**config.mk**
```make
export PLATFORM = asap7
export DESIGN_NAME = instruction_fetch_flat
export DESIGN_NICKNAME = d
export VERILOG_FILES = /design/src/rtl/instruction_fetch_if.sv /design/src/rtl/instruction_fetch.sv /design/src/flat_wrapper.sv
export SDC_FILE = /design/constraint.sdc
export NUM_CORES = 1
export LEC_CHECK = 0
export BUFFER_PORTS_ARGS = -buffer_cell BUFx2_ASAP7_75t_R
export CAP_MARGIN = 40
export CORE_ASPECT_RATIO = 1.25
export CORE_MARGIN = 3
export CORE_UTILIZATION = 47
export CORNER = BC
export CTS_CLUSTER_SIZE = 12
export DETAILED_ROUTE_END_ITERATION = 8
export PLACE_DENSITY = 0.78
export SYNTH_ARGS = -nofsm -noshare
export SYNTH_HDL_FRONTEND = slang
export SYNTH_SLANG_ARGS = --single-unit
```
**constraint.sdc**
```tcl
# times in ps, capacitances in fF
create_clock -name clock -period 190 [get_ports clock]
set_input_delay 9.5 -clock clock [delete_from_list [all_inputs] [get_ports clock]]
set_output_delay 9.5 -clock clock [all_outputs]
set_load 2 [all_outputs]
```
**src/rtl/instruction_fetch_if.sv**
```systemverilog
// Fetch-stage bus: instruction memory port, IF/ID pipeline register and
// decode-side control (stall / redirect) grouped in one bundle.
interface instruction_fetch_if #(
   parameter int COUNT_WIDTH = 16
);
   logic                   stall;
   logic                   branch_taken;
   logic [31:0]            branch_target;
   logic [31:0]            mem_address;
   logic [31:0]            instruction;
   logic [31:0]            if_id_pc;
   logic [31:0]            if_id_instruction;
   logic                   if_id_valid;
   logic                   done;
   logic                   misaligned;
   logic [COUNT_WIDTH-1:0] fetch_count;

   modport master (
      input  stall, branch_taken, branch_target, instruction,
      output mem_address, if_id_pc, if_id_instruction, if_id_valid,
             done, misaligned, fetch_count
   );

   modport slave (
      output stall, branch_taken, branch_target, instruction,
      input  mem_address, if_id_pc, if_id_instruction, if_id_valid,
             done, misaligned, fetch_count
   );
endinterface

```
**src/rtl/instruction_fetch.sv**
```systemverilog
// Fetch stage: owns the PC, addresses the combinational instruction memory and
// fills the IF/ID register, with stall, redirect and end-of-program halt.
module instruction_fetch #(
   parameter int          NUM_INSTRUCTIONS = 13,
   parameter logic [31:0] RESET_PC         = 32'h0000_0000,
   parameter logic [31:0] NOP_WORD         = 32'h0000_0013,
   parameter int          COUNT_WIDTH      = 16
) (
   input logic                 clock,
   input logic                 reset_n,
   instruction_fetch_if.master fetchBus
);

   localparam logic [31:0] END_ADDR = 32'(NUM_INSTRUCTIONS * 4);

   typedef enum logic {FETCH, DONE} fetchState_t;

   fetchState_t            state, stateNext;
   logic [31:0]            pc, pcNext;
   logic [31:0]            ifIdPc, ifIdPcNext;
   logic [31:0]            ifIdInstruction, ifIdInstructionNext;
   logic                   ifIdValid, ifIdValidNext;
   logic                   misalignedReg, misalignedNext;
   logic [COUNT_WIDTH-1:0] fetchCount, fetchCountNext;

   // State and pipeline register; everything returns to reset values at once.
   always_ff @(posedge clock or negedge reset_n) begin
      if (!reset_n) begin
         state           <= FETCH;
         pc              <= RESET_PC;
         ifIdPc          <= 32'h0;
         ifIdInstruction <= NOP_WORD;
         ifIdValid       <= 1'b0;
         misalignedReg   <= 1'b0;
         fetchCount      <= '0;
      end else begin
         state           <= stateNext;
         pc              <= pcNext;
         ifIdPc          <= ifIdPcNext;
         ifIdInstruction <= ifIdInstructionNext;
         ifIdValid       <= ifIdValidNext;
         misalignedReg   <= misalignedNext;
         fetchCount      <= fetchCountNext;
      end
   end

   // Redirect beats stall beats normal fetch; misaligned is a one-cycle pulse.
   always_comb begin
      stateNext           = state;
      pcNext              = pc;
      ifIdPcNext          = ifIdPc;
      ifIdInstructionNext = ifIdInstruction;
      ifIdValidNext       = ifIdValid;
      misalignedNext      = 1'b0;
      fetchCountNext      = fetchCount;

      if (fetchBus.branch_taken) begin
         pcNext              = {fetchBus.branch_target[31:2], 2'b00};
         ifIdPcNext          = pc;
         ifIdInstructionNext = NOP_WORD;
         ifIdValidNext       = 1'b0;
         misalignedNext      = |fetchBus.branch_target[1:0];
         stateNext           = FETCH;
      end else if (!fetchBus.stall) begin
         case (state)
            FETCH: begin
               if (pc < END_ADDR) begin
                  ifIdPcNext          = pc;
                  ifIdInstructionNext = fetchBus.instruction;
                  ifIdValidNext       = 1'b1;
                  pcNext              = pc + 32'd4;
                  if (fetchCount != {COUNT_WIDTH{1'b1}})
                     fetchCountNext = fetchCount + COUNT_WIDTH'(1);
               end else begin
                  ifIdInstructionNext = NOP_WORD;
                  ifIdValidNext       = 1'b0;
                  stateNext           = DONE;
               end
            end
            DONE: begin
               ifIdInstructionNext = NOP_WORD;
               ifIdValidNext       = 1'b0;
            end
            default: stateNext = FETCH;
         endcase
      end
   end

   assign fetchBus.mem_address       = pc;
   assign fetchBus.if_id_pc          = ifIdPc;
   assign fetchBus.if_id_instruction = ifIdInstruction;
   assign fetchBus.if_id_valid       = ifIdValid;
   assign fetchBus.done              = (state == DONE);
   assign fetchBus.misaligned        = misalignedReg;
   assign fetchBus.fetch_count       = fetchCount;

endmodule

```
**src/flat_wrapper.sv**
```systemverilog
// flat-port wrapper written by rule: the top's interface ports become plain ports
module instruction_fetch_flat 
#(
   parameter int          NUM_INSTRUCTIONS = 13,
   parameter logic [31:0] RESET_PC         = 32'h0000_0000,
   parameter logic [31:0] NOP_WORD         = 32'h0000_0013,
   parameter int          COUNT_WIDTH      = 16
)
  (clock, reset_n, fetchBus_stall, fetchBus_branch_taken, fetchBus_branch_target, fetchBus_instruction, fetchBus_mem_address, fetchBus_if_id_pc, fetchBus_if_id_instruction, fetchBus_if_id_valid, fetchBus_done, fetchBus_misaligned, fetchBus_fetch_count);
  instruction_fetch_if #(.COUNT_WIDTH(COUNT_WIDTH)) fetchBus_i ();
  input logic clock;
  input logic reset_n;
  input wire logic [$bits(fetchBus_i.stall)-1:0] fetchBus_stall;
  input wire logic [$bits(fetchBus_i.branch_taken)-1:0] fetchBus_branch_taken;
  input wire logic [$bits(fetchBus_i.branch_target)-1:0] fetchBus_branch_target;
  input wire logic [$bits(fetchBus_i.instruction)-1:0] fetchBus_instruction;
  output wire logic [$bits(fetchBus_i.mem_address)-1:0] fetchBus_mem_address;
  output wire logic [$bits(fetchBus_i.if_id_pc)-1:0] fetchBus_if_id_pc;
  output wire logic [$bits(fetchBus_i.if_id_instruction)-1:0] fetchBus_if_id_instruction;
  output wire logic [$bits(fetchBus_i.if_id_valid)-1:0] fetchBus_if_id_valid;
  output wire logic [$bits(fetchBus_i.done)-1:0] fetchBus_done;
  output wire logic [$bits(fetchBus_i.misaligned)-1:0] fetchBus_misaligned;
  output wire logic [$bits(fetchBus_i.fetch_count)-1:0] fetchBus_fetch_count;
  assign fetchBus_i.stall = fetchBus_stall;
  assign fetchBus_i.branch_taken = fetchBus_branch_taken;
  assign fetchBus_i.branch_target = fetchBus_branch_target;
  assign fetchBus_i.instruction = fetchBus_instruction;
  assign fetchBus_mem_address = fetchBus_i.mem_address;
  assign fetchBus_if_id_pc = fetchBus_i.if_id_pc;
  assign fetchBus_if_id_instruction = fetchBus_i.if_id_instruction;
  assign fetchBus_if_id_valid = fetchBus_i.if_id_valid;
  assign fetchBus_done = fetchBus_i.done;
  assign fetchBus_misaligned = fetchBus_i.misaligned;
  assign fetchBus_fetch_count = fetchBus_i.fetch_count;
  instruction_fetch #(.NUM_INSTRUCTIONS(NUM_INSTRUCTIONS), .RESET_PC(RESET_PC), .NOP_WORD(NOP_WORD), .COUNT_WIDTH(COUNT_WIDTH)) u_core (.clock(clock), .reset_n(reset_n), .fetchBus(fetchBus_i));
endmodule
```
# Yosys cells after proc, flatten, opt, wreduce, memory -nomap -nowiden
# Index checks and enable logic that the tools add are counted.
# totals
ff_bits	115
input_bits	68
output_inout_bits	115
elab_cells	41
# classes
addsub	2
order_cmp	1
eq_ne	3
mux	21
bitwise_logic	3
reduce_logical	4
# op_table
op	n
$mux 32	11
$pmux 32 s2	1
$add 32x3->32 const B	1
$lt 32x6->1 const B	1
$add 16x1->16 const B	1
$ne 16x16->1 const B	1
$mux 1	8
$reduce_and 5->1	1
$not 1->1	3
$reduce_and 3->1	1
$ne 2x1->1 const B	1
$ne 2x2->1 const B	1
$pmux 1 s2	1
$reduce_bool 2->1	1
$reduce_or 2->1	1

# Depth between registers and ports, before layout
# Gate-level depths: netlist of run 1.
# logic_depth
ltp_word	5
ltp_mapped	7
depth_no_buf	5

# Worst setup path before layout of run 1
# No wires, ideal clock.
# synth_timing
path_type	flip-flop to flip-flop
startpoint	register u_core.pc[2], in the netlist u_core.fetchBus.mem_address[2]
endpoint	register u_core.fetchCount[10], in the netlist u_core.fetchBus.fetch_count[10]
setup_time_ps	15.5
arrival_ps	201.8
t_required_ps	174.5
slack_ps	-27.3
path_stages_with_launch	7
path_buffers	1
period_less_slack_ps	217.3
cell_sequence	DFFASRHQNx1 > AO211x2 > AND5x2 > AND5x2 > BUFx4f > AND4x1 > XNOR2x1
# synth_between
elab_chain_len	2
# synth_rtl
element	line	source
start: declaration	instruction_fetch.sv:19	logic [31:0] pc, pcNext;
start signal: assignment	instruction_fetch.sv:38	pc <= pcNext;
$lt 32x6->1	instruction_fetch.sv:67	if (pc < END_ADDR) begin
$reduce_and 5->1 (no source line)	-	
end signal: assignment	instruction_fetch.sv:43	fetchCount <= fetchCountNext;
end: declaration	instruction_fetch.sv:24	logic [COUNT_WIDTH-1:0] fetchCount, fetchCountNext;
# No other way between the ends.
# A chain may end at the register's enable or synchronous reset.

# Final worst setup path of run 1
# layout_timing
startpoint	register u_core.pc[3], in the netlist u_core.fetchBus.mem_address[3]
endpoint	register u_core.fetchCount[4], in the netlist u_core.fetchBus.fetch_count[4]
# The elaborated chain is that of the path after synthesis.

==> out/qor.log, run 1 <==
[worst_hold_path] number of cells on the worst hold path 4
[logic_synthesis] Post-Syn Instances 495
[critical_path] CP startpoint u_core.fetchBus.mem_address[3]$_DFFE_PN0P_
[power_and_ir_drop] Switch Pwr 0.549 mW
[critical_path] slowest stage cell, crit path DFFASRHQNx1_ASAP7_75t_R
[power_and_ir_drop] sequential fraction of design power 42.4%
[critical_path] crit path max fanout 5
[logic_synthesis] Yosys warnings 1
[drt] M2 Wirelength 768 um
[drt] vias per std cell 6.25
[drt] number of vias in the routed layout 6997
[cells_and_area] commonest cells after routing, fill and taps aside BUFx2_ASAP7_75t_R (361), INVx1_ASAP7_75t_R (114), DFFASRHQNx1_ASAP7_75t_R (111), TIEHIx1_ASAP7_75t_R (111), BUFx3_ASAP7_75t_R (50)
[drt] detailed-routed wire length on M4 432 um
[place] Setup Slack @ Placement -21.0 ps
[sta] highest achievable clock rate 4740 MHz
[sta] setup-violating endpoint count in the final report 81
[global_routing] largest net degree at the start of global routing 75
[drt] Detailed Route WL 2580 um
[cells_and_area] signed area change from the synthesized netlist to the final layout 54.1%
[sta] final setup TNS -1272 ps
[cells_and_area] Storage cell area 42.1 um^2
[critical_path] crit path DAT 248 ps
[critical_path] buffers plus inverters on the worst setup path 1
[clock_tree] clk buf depth 2
[sta] Final Hold Fails 0
[die] die outline width 17.3 um
[sta] slew at the pin with the worst max-slew slack 111 ps
[status] status finished with violations
[drt] number of nets with antenna violations after detailed routing 0
[sta] unrepaired setup endpoints after global routing yes
[clock_tree] CTS root buf BUFx4_ASAP7_75t_R
[sta] setup skew after layout 4.53 ps
[critical_path] Crit. path cell count 6
[cells_and_area] Final Util 74.4%
[critical_path] endpoint kind of the worst setup timing path flip-flop
[critical_path] worst reg2reg path depth 6
[sta] minimum clock period 211 ps
[cells_and_area] # diodes 0
[critical_path] startpoint types flip-flop
[power_and_ir_drop] power density over the cells 15100 nW/um^2
[logic_synthesis] average cell area after synthesis 0.150 um^2
[power_and_ir_drop] power share of the combinational group 27.8%
[clock_tree] TritonCTS Buffers 9
[sta] remaining max-slew budget at the tightest pin 65.4%
[logic_synthesis] count of different cell masters after synthesis 34
[place] weighted congestion reported at the end of routability-driven placement 0.536
[power_and_ir_drop] worst vdd rail ir drop 0.00688 V
[global_routing] first-pass GRT wire length 3770 um
[clock_tree] TritonCTS clock tree built
[critical_path] Req. time, crit path 227 ps
[die] Total Die Area 346 um^2
[power_and_ir_drop] Int Power 1.18 mW
[worst_hold_path] Hold Crit Class input pin to flip-flop
[clock_tree] clock latency reported for the late side of the worst-skew pair 51 ps
[critical_path] ordered cell list for the critical path AO211x2 -> AND5x2 -> BUFx6f -> AND5x1 -> AND3x1 -> XNOR2x2
[logic_synthesis] post-synthesis cell type with the largest combined area DFFASRHQNx1_ASAP7_75t_R
[status] failing checks setup timing
[sta] Worst Hold Slack 2.15 ps
[drt] post-route DRC violation count 0
[drt] M3 wire length 1240 um
[place] IO buf count 178
[logic_synthesis] Netlist Area Pre-Place 74.4 um^2
[sta] least setup slack across all paths after layout -21.1 ps
[cells_and_area] final-layout fill cell count 670
[power_and_ir_drop] leakage power 60.1 nW
[clock_tree] CTS sink cnt 111
[die] cell row count 51
[sta] max-slew violations 0
[critical_path] type of the worst setup path flip-flop to flip-flop
[critical_path] max incr delay on CP 53 ps
[logic_synthesis] ranking of synthesized cells by area DFFASRHQNx1_ASAP7_75t_R (57%), INVx1_ASAP7_75t_R (6.7%), OA21x2_ASAP7_75t_R (5.5%)
[die] number of I/O pins 183
[die] effective utilization at floorplan 48.3%
[clock_tree] H-tree level count 3
[clock_tree] clock transition time at the flip-flop clock pins of the worst setup and hold paths 23 ps
[critical_path] start of the worst register-to-register path u_core.fetchBus.mem_address[3]$_DFFE_PN0P_
[place] dpl hpwl 1700 um
[global_routing] number of global-route vias before repair 6598
[drt] total iterations of the first detailed-routing run 5
[global_routing] total overflow reported by the global router 0
[global_routing] GRT Resource Usage Total 8.63%
[logic_synthesis] Yosys top cell area share 56.6%
[cells_and_area] most common cell after layout, fill and taps aside BUFx2_ASAP7_75t_R
[drt] detailed router's first-iteration violation count 189
[cells_and_area] footprint of the multi-input gates 24.4 um^2
[flow_run] max-cap check violation count 0
[critical_path] delay-heaviest family, CP simple AND/OR/NAND/NOR gates
[logic_synthesis] sequential-to-total area share from yosys stat 56.6%
[power_and_ir_drop] portion of total power attributed to the clock network 29.8%
[worst_hold_path] startpoint of the tightest hold check path fetchBus_stall
[sta] crit share post-route 111%
[logic_synthesis] FF+latch count, synth 111
[die] core region area 154 um^2
[drt] Wirelength per Cell 2.30 um
[cells_and_area] fraction of layout cells with a size suffix above 1 51.3%
[die] die height 20.1 um
[power_and_ir_drop] share of total power consumed by net switching 31.7%
[cells_and_area] total number of nets in the final design 1081
==> metrics by stage <==
step	instance area (um^2)	cells	power (mW)
6_report	115	1120	1.73
3_5_place_dp	98.0	911	1.14
4_1_cts	114	1112	1.72
5_1_grt	115	1120	1.78
3_3_place_gp	98.0	911	1.13
2_1_floorplan	80.0	608	0.975
==> flip-flops by register name, summed over array words and instances, names as in the netlist <==
register	cells
u_core.fetchBus.mem_address	30
u_core.fetchBus.if_id_pc	30
u_core.fetchBus.done	1
u_core.fetchBus.if_id_valid	1
u_core.fetchBus.misaligned	1
u_core.fetchBus.fetch_count	16
u_core.fetchBus.if_id_instruction	32
==> per-layer routing <==
layer / GRT usage (%) / part of all wire (%)
M2: 16.0 / 30
M3: 17.5 / 48
M4: 5.54 / 17
M5: 3.23 / 5.3
M6: 0 / 0
M7: 0 / 0
==> cell families after synthesis <==
family / share of synthesized area (%)
AOI/OAI and AO/OA: 14.7
other: 0.118
xor gates and xnor gates: 3.18
DFF: 56.6
and+or+nand+nor: 14.7
buffers and inverters: 10.8
==> cells in the mapped netlist <==
library cell               n
AOI211x1_ASAP7_75t_R       1
TIEHIx1_ASAP7_75t_R        1
DFFASRHQNx1_ASAP7_75t_R  111
AND3x1_ASAP7_75t_R         5
AND4x2_ASAP7_75t_R         1
OA21x2_ASAP7_75t_R        40
AOI21x1_ASAP7_75t_R        1
XNOR2x2_ASAP7_75t_R        6
BUFx2_ASAP7_75t_R         22
OR3x1_ASAP7_75t_R         37
NOR2x1_ASAP7_75t_R        19
NOR2x2_ASAP7_75t_R         1
TIELOx1_ASAP7_75t_R        1
INVx1_ASAP7_75t_R        114
AND2x2_ASAP7_75t_R        17
BUFx4f_ASAP7_75t_R         1
XNOR2x1_ASAP7_75t_R        8
OR4x1_ASAP7_75t_R          5
AO211x2_ASAP7_75t_R        1
BUFx6f_ASAP7_75t_R         3
OR4x2_ASAP7_75t_R          2
OA211x2_ASAP7_75t_R        1
OAI21x1_ASAP7_75t_R        2
NAND2x1_ASAP7_75t_R        6
OR2x2_ASAP7_75t_R          3
BUFx3_ASAP7_75t_R          8
AND4x1_ASAP7_75t_R        11
AOI221x1_ASAP7_75t_R       1
OR5x1_ASAP7_75t_R          4
AND5x2_ASAP7_75t_R         2
AND5x1_ASAP7_75t_R         1
AO32x1_ASAP7_75t_R        29
INVx2_ASAP7_75t_R          3
AO21x1_ASAP7_75t_R        27
==> power groups by stage <==
stage	Combinational, mW	Clock [mW]	Sequential (mW)
6_report	0.482	0.517	0.735
5_1_grt	0.503	0.538	0.737
4_1_cts	0.468	0.518	0.734
3_5_place_dp	0.380	0	0.755
3_3_place_gp	0.376	0	0.754
2_1_floorplan	0.218	0	0.757
==> repair_timing <==
item,in CTS,in global routing
hold buffers,182,0
pin swaps,8,21
resized for setup,8,12
setup endpoints to repair,81,81
gates cloned,2,5
setup buffers,1,3
hold endpoints to repair,88,0
==> path summary, 6_finish.rpt <==
kind	to	slack, ps
worst max-delay path	u_core.fetchBus.fetch_count[4]$_DFFE_PN0P_	-21
worst min-delay path	u_core.fetchBus.done$_DFFE_PN0P_	2
worst max register to register	u_core.fetchBus.fetch_count[4]$_DFFE_PN0P_	-21
worst min register to register	u_core.fetchBus.fetch_count[15]$_DFFE_PN0P_	44
max in group asynchronous	u_core.fetchBus.if_id_instruction[0]$_DFFE_PN1P_	125
min in group asynchronous	u_core.fetchBus.fetch_count[6]$_DFFE_PN0P_	8
==> worst reg2reg max path: stages, from the launching register on <==
cell and delay, ps:
DFFASRHQNx1_ASAP7_75t_R 53, AO211x2_ASAP7_75t_R 24, AND5x2_ASAP7_75t_R 24, BUFx6f_ASAP7_75t_R 14
AND5x1_ASAP7_75t_R 38, AND3x1_ASAP7_75t_R 23, XNOR2x2_ASAP7_75t_R 22
==> cell type report <==
type	count	share of cell area (%)
sequential	111	36.7
timing repair buffer	427	28.8
multi-input combinational	232	21.3
inverter	117	4.50
tie	115	4.39
tap	102	2.60
clock buffer	13	1.43
clock inverter	3	0.242
No activity file was read; power rests on OpenSTA's default activity.
==> run 2: changes to the inputs <==
--- a/config.mk
+++ b/config.mk
@@ -9,11 +9,11 @@
 export CAP_MARGIN = 40
 export CORE_ASPECT_RATIO = 1.25
 export CORE_MARGIN = 3
-export CORE_UTILIZATION = 47
+export CORE_UTILIZATION = 57
 export CORNER = BC
 export CTS_CLUSTER_SIZE = 12
 export DETAILED_ROUTE_END_ITERATION = 8
-export PLACE_DENSITY = 0.78
+export PLACE_DENSITY = 0.88
 export SYNTH_ARGS = -nofsm -noshare
 export SYNTH_HDL_FRONTEND = slang
 export SYNTH_SLANG_ARGS = --single-unit
==> constraint.sdc (replaced) <==
# times in ps, capacitances in fF
create_clock -name clock -period 270 [get_ports clock]
set_input_delay 13.5 -clock clock [delete_from_list [all_inputs] [get_ports clock]]
set_output_delay 13.5 -clock clock [all_outputs]
set_load 2 [all_outputs]
==> run 2 against run 1 <==
Against the previous run:
- the run now ends clean
- register-to-register slack improved by 34 ps
- sequential share of layout area up 2.3 points
- utilization grew 11 points
- worst hold slack improved by 0.74 ps
- routed wire length is 5.9% lower
- clock-buffer cell count is the same
- first-iteration DRC count is 37% higher
- largest power group unchanged
==> out/qor.log, run 2 (same netlist as run 1, synthesis figures left out) <==
[status] status complete, no violations
[place] weighted congestion reported at the end of routability-driven placement 0.518 [-3.4%]
[drt] Detailed Route WL 2430 um [-5.9%]
[global_routing] total overflow reported by the global router 0 [unchanged]
[drt] number of nets with antenna violations after detailed routing 0 [unchanged]
[cells_and_area] max reg flops 32 [unchanged]
[critical_path] cell with the most instances on the worst path AND5x2_ASAP7_75t_R
[clock_tree] H-tree level count 3 [unchanged]
[critical_path] crit path max fanout 21 [+16]
[power_and_ir_drop] worst vdd rail ir drop 0.00421 V [-39%]
[die] effective utilization at floorplan 59.0% [+11 points]
[drt] total iterations of the first detailed-routing run 4 [-1]
[global_routing] first-pass GRT wire length 3630 um [-3.7%]
[power_and_ir_drop] leakage power 53.8 nW [-10%]
[cells_and_area] total number of nets in the final design 1021 [-5.6%]
[critical_path] Req. time, crit path 307 ps [+80 ps]
[die] core region area 126 um^2 [-18%]
[clock_tree] clock latency reported for the late side of the worst-skew pair 50 ps [about the same]
[die] number of I/O pins 183 [unchanged]
[sta] setup-violating endpoint count in the final report 0 [-100%]
[clock_tree] TritonCTS clock tree built
[power_and_ir_drop] power density over the cells 10700 nW/um^2 [-29%]
[clock_tree] CTS sink cnt 111 [unchanged]
[sta] max-slew violations 0 [unchanged]
[cells_and_area] signed area change from the synthesized netlist to the final layout 45.1%
[critical_path] delay-heaviest family, CP simple AND/OR/NAND/NOR gates
[clock_tree] post-cts repair resize count 0 [-8]
[clock_tree] CTS root buf BUFx4_ASAP7_75t_R
[critical_path] type of the worst setup path flip-flop to flip-flop
[critical_path] reg2reg setup slack 13 ps [+34 ps]
[critical_path] max incr delay on CP 59 ps [+6 ps]
[drt] Wirelength per Cell 2.31 um [+0.43%]
[global_routing] number of global-route vias before repair 6367 [-3.5%]
[clock_tree] clk buf depth 2 [unchanged]
[critical_path] ordered cell list for the critical path AO211x2 -> AND5x2 -> AND5x2 -> BUFx3 -> AO32x1 -> BUFx2
[critical_path] slowest stage cell, crit path DFFASRHQNx1_ASAP7_75t_R
[die] Total Die Area 304 um^2 [-12%]
[sta] slew at the pin with the worst max-slew slack 118 ps [+6.79 ps]
[place] IO buf count 178 [unchanged]
[cells_and_area] most common cell after layout, fill and taps aside BUFx2_ASAP7_75t_R
[drt] detailed router's first-iteration violation count 258 [+37%]
[critical_path] startpoint types flip-flop
[cells_and_area] # diodes 0 [unchanged]
[critical_path] buffers plus inverters on the worst setup path 2 [+1]
[sta] setup skew after layout 4.31 ps [-0.227 ps]
[flow_run] max-cap check violation count 0 [unchanged]
[global_routing] GRT Resource Usage Total 9.44% [+0.81 points]
[place] dpl hpwl 1650 um [-2.8%]
[drt] post-route DRC violation count 0 [unchanged]
[die] die outline width 16.2 um [-6.0%]
[critical_path] endpoint kind of the worst setup timing path flip-flop
[cells_and_area] final-layout fill cell count 455 [-32%]
[global_routing] largest net degree at the start of global routing 49 [-35%]
[critical_path] crit path DAT 294 ps [+46 ps]
[cells_and_area] commonest cells after routing, fill and taps aside BUFx2_ASAP7_75t_R (358), INVx1_ASAP7_75t_R (114), DFFASRHQNx1_ASAP7_75t_R (111), TIEHIx1_ASAP7_75t_R (111), OA21x2_ASAP7_75t_R (40)
[clock_tree] clock transition time at the flip-flop clock pins of the worst setup and hold paths 22 ps [about the same]
[worst_hold_path] Hold Crit Class input pin to flip-flop
[cells_and_area] Final Cell Area 108 um^2 [-5.9%]
[sta] crit share post-route 95.2% [-16 points]
[cells_and_area] fraction of layout cells with a size suffix above 1 48.1% [-3.2 points]
[cells_and_area] footprint of the multi-input gates 24.2 um^2 [-1.0%]
[sta] remaining max-slew budget at the tightest pin 63.3% [-2.1 points]
[sta] unrepaired setup endpoints after global routing no
[drt] vias per std cell 6.42 [+2.8%]
[sta] Final Hold Fails 0 [unchanged]
[die] cell row count 46 [-9.8%]
[sta] highest achievable clock rate 3890 MHz [-18%]
[drt] number of vias in the routed layout 6737 [-3.7%]
[die] die height 18.8 um [-6.4%]
[sta] minimum clock period 257 ps [+46.0 ps]
[clock_tree] TritonCTS Buffers 9 [unchanged]
[place] post-detailed-placement cell area 93.1 um^2 [-4.9%]
[cells_and_area] Storage cell area 42.1 um^2 [unchanged]
[sta] final setup TNS 0 ps [+1272 ps]
==> run 2: changes by cell type in the layout (fill, tap and decap cells not counted), moves of 2 or more <==
cell,previous run,this run
BUFx8_ASAP7_75t_R,1,3
BUFx12_ASAP7_75t_R,2,0
BUFx6f_ASAP7_75t_R,14,1
BUFx3_ASAP7_75t_R,50,10
INVx4_ASAP7_75t_R,2,0
BUFx4f_ASAP7_75t_R,3,0
BUFx2_ASAP7_75t_R,361,358
==> run 2: per-stage QoR <==
| step | total power [mW] | setup slack (ps) | hold slack [ps] | cells | utilization [%] |
|---|---|---|---|---|---|
| 2_1_floorplan | 0.684 | 52.7 | -12.3 | 608 | - |
| 3_3_place_gp | 0.773 | 30.2 | 27.3 | 855 | 73.9 |
| 3_5_place_dp | 0.777 | 27.2 | 27.5 | 855 | 73.9 |
| 4_1_cts | 1.15 | 17.4 | -12.8 | 1045 | 85.3 |
| 5_1_grt | 1.19 | 10.2 | 0.0228 | 1049 | 85.5 |
| 6_report | 1.16 | 12.9 | 2.89 | 1049 | 85.5 |
==> run 2: metal layers <==
layer | routed length [um] | vias up | global-route usage (%)
M1 | - | 2389 | -
M4 | 455 | 97 | 6.55
M5 | 88 | 0 | 2.13
M2 | 684 | 3563 | 17.3
M3 | 1200 | 688 | 20.0
M6 | 0 | 0 | 0
M7 | 0 | - | 0
==> run 2: worst paths after layout <==
kind	startpoint	endpoint	cells past startpoint
max in group asynchronous	reset_n	u_core.fetchBus.mem_address[17]$_DFFE_PN0P_	4
hold reg to reg	u_core.fetchBus.fetch_count[12]$_DFFE_PN0P_	u_core.fetchBus.fetch_count[12]$_DFFE_PN0P_	1
setup / recovery	u_core.fetchBus.mem_address[2]$_DFFE_PN0P_	u_core.fetchBus.if_id_instruction[7]$_DFFE_PN0P_	6
min in group asynchronous	reset_n	u_core.fetchBus.fetch_count[2]$_DFFE_PN0P_	3
setup reg to reg	u_core.fetchBus.mem_address[2]$_DFFE_PN0P_	u_core.fetchBus.if_id_instruction[7]$_DFFE_PN0P_	6
hold / removal	fetchBus_instruction[0]	u_core.fetchBus.if_id_instruction[0]$_DFFE_PN1P_	4
==> run 2: worst min-delay path: cells and delay by family <==
kind                   cells  cell delay, ps
buffers and inverters      3              36
AO/OA/AOI/OAI              1              16
==> run 2: final cells by class <==
class | count | share of cell area [%]
clock buffers | 13 | 1.41
clock inverters | 2 | 0.162
inverters | 117 | 4.79
multi-input cells | 231 | 22.4
flip-flops and latches | 111 | 39.0
well taps | 92 | 2.49
tie cells | 115 | 4.66
repair buffers | 368 | 25.1
==> run 2: timing repair <==
item	in CTS	in global routing
hold buffers	175	4
setup buffers	0	0
endpoints found under the hold margin	96	3
==> run 2: where the power goes <==
part	switching (mW)	total [mW]	internal, mW	leakage (nW)
Sequential	0.0237	0.522	0.498	12.7
Combinational	0.150	0.297	0.147	39.8
Clock	0.199	0.339	0.140	1.32
Total	0.372	1.16	0.785	53.8
==> run 3: changes to the inputs <==
--- a/config.mk
+++ b/config.mk
@@ -11,6 +11,7 @@
 export CORE_MARGIN = 3
 export CORE_UTILIZATION = 57
 export CORNER = BC
+export CTS_BUF_LIST = BUFx4_ASAP7_75t_R BUFx8_ASAP7_75t_R BUFx16f_ASAP7_75t_R
 export CTS_CLUSTER_SIZE = 12
 export DETAILED_ROUTE_END_ITERATION = 8
 export PLACE_DENSITY = 0.88
==> run 3 against run 2 <==
Against the previous run:
- worst hold slack better by 0.11 ps
- clock power increased by 1%
- combinational power hardly changed
- via count grew 0.30%
- cell count is the same
- register-to-register slack barely moved
==> out/qor.log, run 3 (same netlist as run 1, synthesis figures left out) <==
[critical_path] crit path max fanout 21 [unchanged]
[die] cell row count 46 [unchanged]
[place] post-detailed-placement cell area 93.1 um^2 [unchanged]
[die] effective utilization at floorplan 59.0% [unchanged]
[power_and_ir_drop] Switch Pwr 0.373 mW [+0.28%]
[drt] detailed router's first-iteration violation count 260 [+0.78%]
[power_and_ir_drop] leakage power 53.9 nW [about the same]
[drt] vias per std cell 6.44 [+0.30%]
[clock_tree] clock transition time at the flip-flop clock pins of the worst setup and hold paths 23 ps [about the same]
[status] status complete, no violations
[drt] Wirelength per Cell 2.32 um [+0.41%]
[critical_path] start of the worst register-to-register path u_core.fetchBus.mem_address[2]$_DFFE_PN0P_
[sta] minimum clock period 259 ps [+1.40 ps]
[critical_path] CP startpoint u_core.fetchBus.mem_address[2]$_DFFE_PN0P_
[drt] number of vias in the routed layout 6757 [+0.30%]
[cells_and_area] max reg flops 32 [unchanged]
[clock_tree] CTS root buf BUFx4_ASAP7_75t_R
[die] die height 18.8 um [unchanged]
[place] IO buf count 178 [unchanged]
[power_and_ir_drop] share of total power consumed by net switching 32.1% [-0.051 points]
[cells_and_area] commonest cells after routing, fill and taps aside BUFx2_ASAP7_75t_R (357), INVx1_ASAP7_75t_R (114), DFFASRHQNx1_ASAP7_75t_R (111), TIEHIx1_ASAP7_75t_R (111), OA21x2_ASAP7_75t_R (40)
[power_and_ir_drop] Int Power 0.789 mW [+0.52%]
[power_and_ir_drop] sequential fraction of design power 44.9% [-0.2 points]
[cells_and_area] final-layout fill cell count 454 [-0.22%]
[flow_run] max-cap check violation count 0 [unchanged]
[clock_tree] TritonCTS Buffers 9 [unchanged]
[clock_tree] TritonCTS clock tree built
[critical_path] Req. time, crit path 307 ps [about the same]
[clock_tree] clock latency reported for the late side of the worst-skew pair 50 ps [about the same]
[die] Total Die Area 304 um^2 [unchanged]
[drt] number of nets with antenna violations after detailed routing 0 [unchanged]
[global_routing] number of global-route vias before repair 6363 [-0.063%]
[clock_tree] clk buf depth 2 [unchanged]
[place] dpl hpwl 1650 um [unchanged]
[cells_and_area] Final Cell Area 108 um^2 [about the same]
[clock_tree] H-tree level count 3 [unchanged]
[drt] total iterations of the first detailed-routing run 4 [unchanged]
[die] core region area 126 um^2 [unchanged]
[global_routing] first-pass GRT wire length 3630 um [about the same]
[cells_and_area] total number of nets in the final design 1021 [unchanged]
[power_and_ir_drop] power density over the cells 10800 nW/um^2 [+0.41%]
[worst_hold_path] startpoint of the tightest hold check path fetchBus_instruction[0]
[cells_and_area] Storage cell area 42.1 um^2 [unchanged]
[power_and_ir_drop] portion of total power attributed to the clock network 29.6% [+0.3 points]
[critical_path] crit path DAT 295 ps [about the same]
[global_routing] largest net degree at the start of global routing 49 [unchanged]
[cells_and_area] most common cell after layout, fill and taps aside BUFx2_ASAP7_75t_R
[place] weighted congestion reported at the end of routability-driven placement 0.518 [unchanged]
[critical_path] ordered cell list for the critical path AO211x2 -> AND5x2 -> AND5x2 -> BUFx3 -> AO32x1 -> BUFx2
[sta] max-slew violations 0 [unchanged]
[drt] post-route DRC violation count 0 [unchanged]
[sta] setup skew after layout 4.21 ps [-0.0932 ps]
[critical_path] cell with the most instances on the worst path AND5x2_ASAP7_75t_R
[critical_path] startpoint types flip-flop
[die] die outline width 16.2 um [unchanged]
[die] number of I/O pins 183 [unchanged]
[power_and_ir_drop] power share of the combinational group 25.5% [about the same]
[global_routing] GRT Resource Usage Total 9.44% [about the same]
[cells_and_area] # diodes 0 [unchanged]
[clock_tree] post-cts repair resize count 0 [unchanged]
[sta] slew at the pin with the worst max-slew slack 118 ps [+0.197 ps]
[sta] setup-violating endpoint count in the final report 0 [unchanged]
[global_routing] total overflow reported by the global router 0 [unchanged]
[sta] Final Hold Fails 0 [unchanged]
[power_and_ir_drop] worst vdd rail ir drop 0.00422 V [+0.27%]
[critical_path] type of the worst setup path flip-flop to flip-flop
[sta] remaining max-slew budget at the tightest pin 63.2% [about the same]
[sta] highest achievable clock rate 3870 MHz [-0.54%]
[critical_path] delay-heaviest family, CP simple AND/OR/NAND/NOR gates
[sta] unrepaired setup endpoints after global routing no
[clock_tree] CTS sink cnt 111 [unchanged]
[critical_path] max incr delay on CP 59 ps [about the same]
[cells_and_area] fraction of layout cells with a size suffix above 1 48.1% [unchanged]
[critical_path] buffers plus inverters on the worst setup path 2 [unchanged]
[drt] Detailed Route WL 2440 um [+0.41%]
[sta] final setup TNS 0 ps [unchanged]
[critical_path] endpoint kind of the worst setup timing path flip-flop
[cells_and_area] signed area change from the synthesized netlist to the final layout 45.1% [about the same]
[clock_tree] post-CTS setup-driven buffer insertion count 0 [unchanged]
[sta] crit share post-route 95.8% [+0.52 points]
[worst_hold_path] Hold Crit Class input pin to flip-flop
[clock_tree] hold_buf cts 175 [unchanged]
[cells_and_area] footprint of the multi-input gates 24.2 um^2 [unchanged]
[critical_path] slowest stage cell, crit path DFFASRHQNx1_ASAP7_75t_R
-- run 3: final cells by class --
| class | count | area share [%] |
|---|---|---|
| inverter | 117 | 4.78 |
| sequential | 111 | 39.0 |
| timing repair buffer | 368 | 25.1 |
| multi-input combinational | 231 | 22.4 |
| clock inverter | 2 | 0.162 |
| clock buffer | 13 | 1.43 |
| tie | 115 | 4.66 |
| tap | 92 | 2.49 |
-- run 3: stage by stage --
| stage | instances | setup WS (ps) | total power, mW | hold slack (ps) | util, % |
|---|---|---|---|---|---|
| 3_5_place_dp | 855 | 27.2 | 0.777 | 27.5 | 73.9 |
| 3_3_place_gp | 855 | 30.2 | 0.773 | 27.3 | 73.9 |
| 6_report | 1049 | 11.5 | 1.16 | 3.01 | 85.6 |
| 5_1_grt | 1049 | 10.2 | 1.19 | 0.0228 | 85.6 |
| 4_1_cts | 1045 | 17.4 | 1.15 | -12.8 | 85.3 |
| 2_1_floorplan | 608 | 52.7 | 0.684 | -12.3 | - |
-- run 3: worst register-to-register path, stage by stage (launching register included) --
cell and delay [ps]:
DFFASRHQNx1_ASAP7_75t_R 59, AO211x2_ASAP7_75t_R 30, AND5x2_ASAP7_75t_R 32, AND5x2_ASAP7_75t_R 49
BUFx3_ASAP7_75t_R 32, AO32x1_ASAP7_75t_R 30, BUFx2_ASAP7_75t_R 14
-- run 3: layer usage --
metal	global-route usage, %	wire [um]	up-vias
M7	0	0	-
M6	0	0	0
M5	2.13	87	0
M4	6.55	452	94
M3	20.0	1200	671
M2	17.4	690	3603
M1	-	-	2389
-- run 3: power groups by stage --
stage	clock network [mW]	logic (mW)	registers, mW
2_1_floorplan	0	0.151	0.533
3_3_place_gp	0	0.237	0.535
3_5_place_dp	0	0.241	0.536
4_1_cts	0.339	0.291	0.522
5_1_grt	0.359	0.311	0.524
6_report	0.344	0.297	0.522
-- run 3: final timing paths --
check / end / slack, ps / depth (start not counted)
max: u_core.fetchBus.if_id_instruction[7]$_DFFE_PN0P_ / 11 / 6
min in group asynchronous: u_core.fetchBus.fetch_count[2]$_DFFE_PN0P_ / 4 / 3
max reg2reg: u_core.fetchBus.if_id_instruction[7]$_DFFE_PN0P_ / 11 / 6
min reg2reg: u_core.fetchBus.fetch_count[12]$_DFFE_PN0P_ / 44 / 1
min: u_core.fetchBus.if_id_instruction[0]$_DFFE_PN1P_ / 3 / 4
max in group asynchronous: u_core.fetchBus.mem_address[17]$_DFFE_PN0P_ / 195 / 4
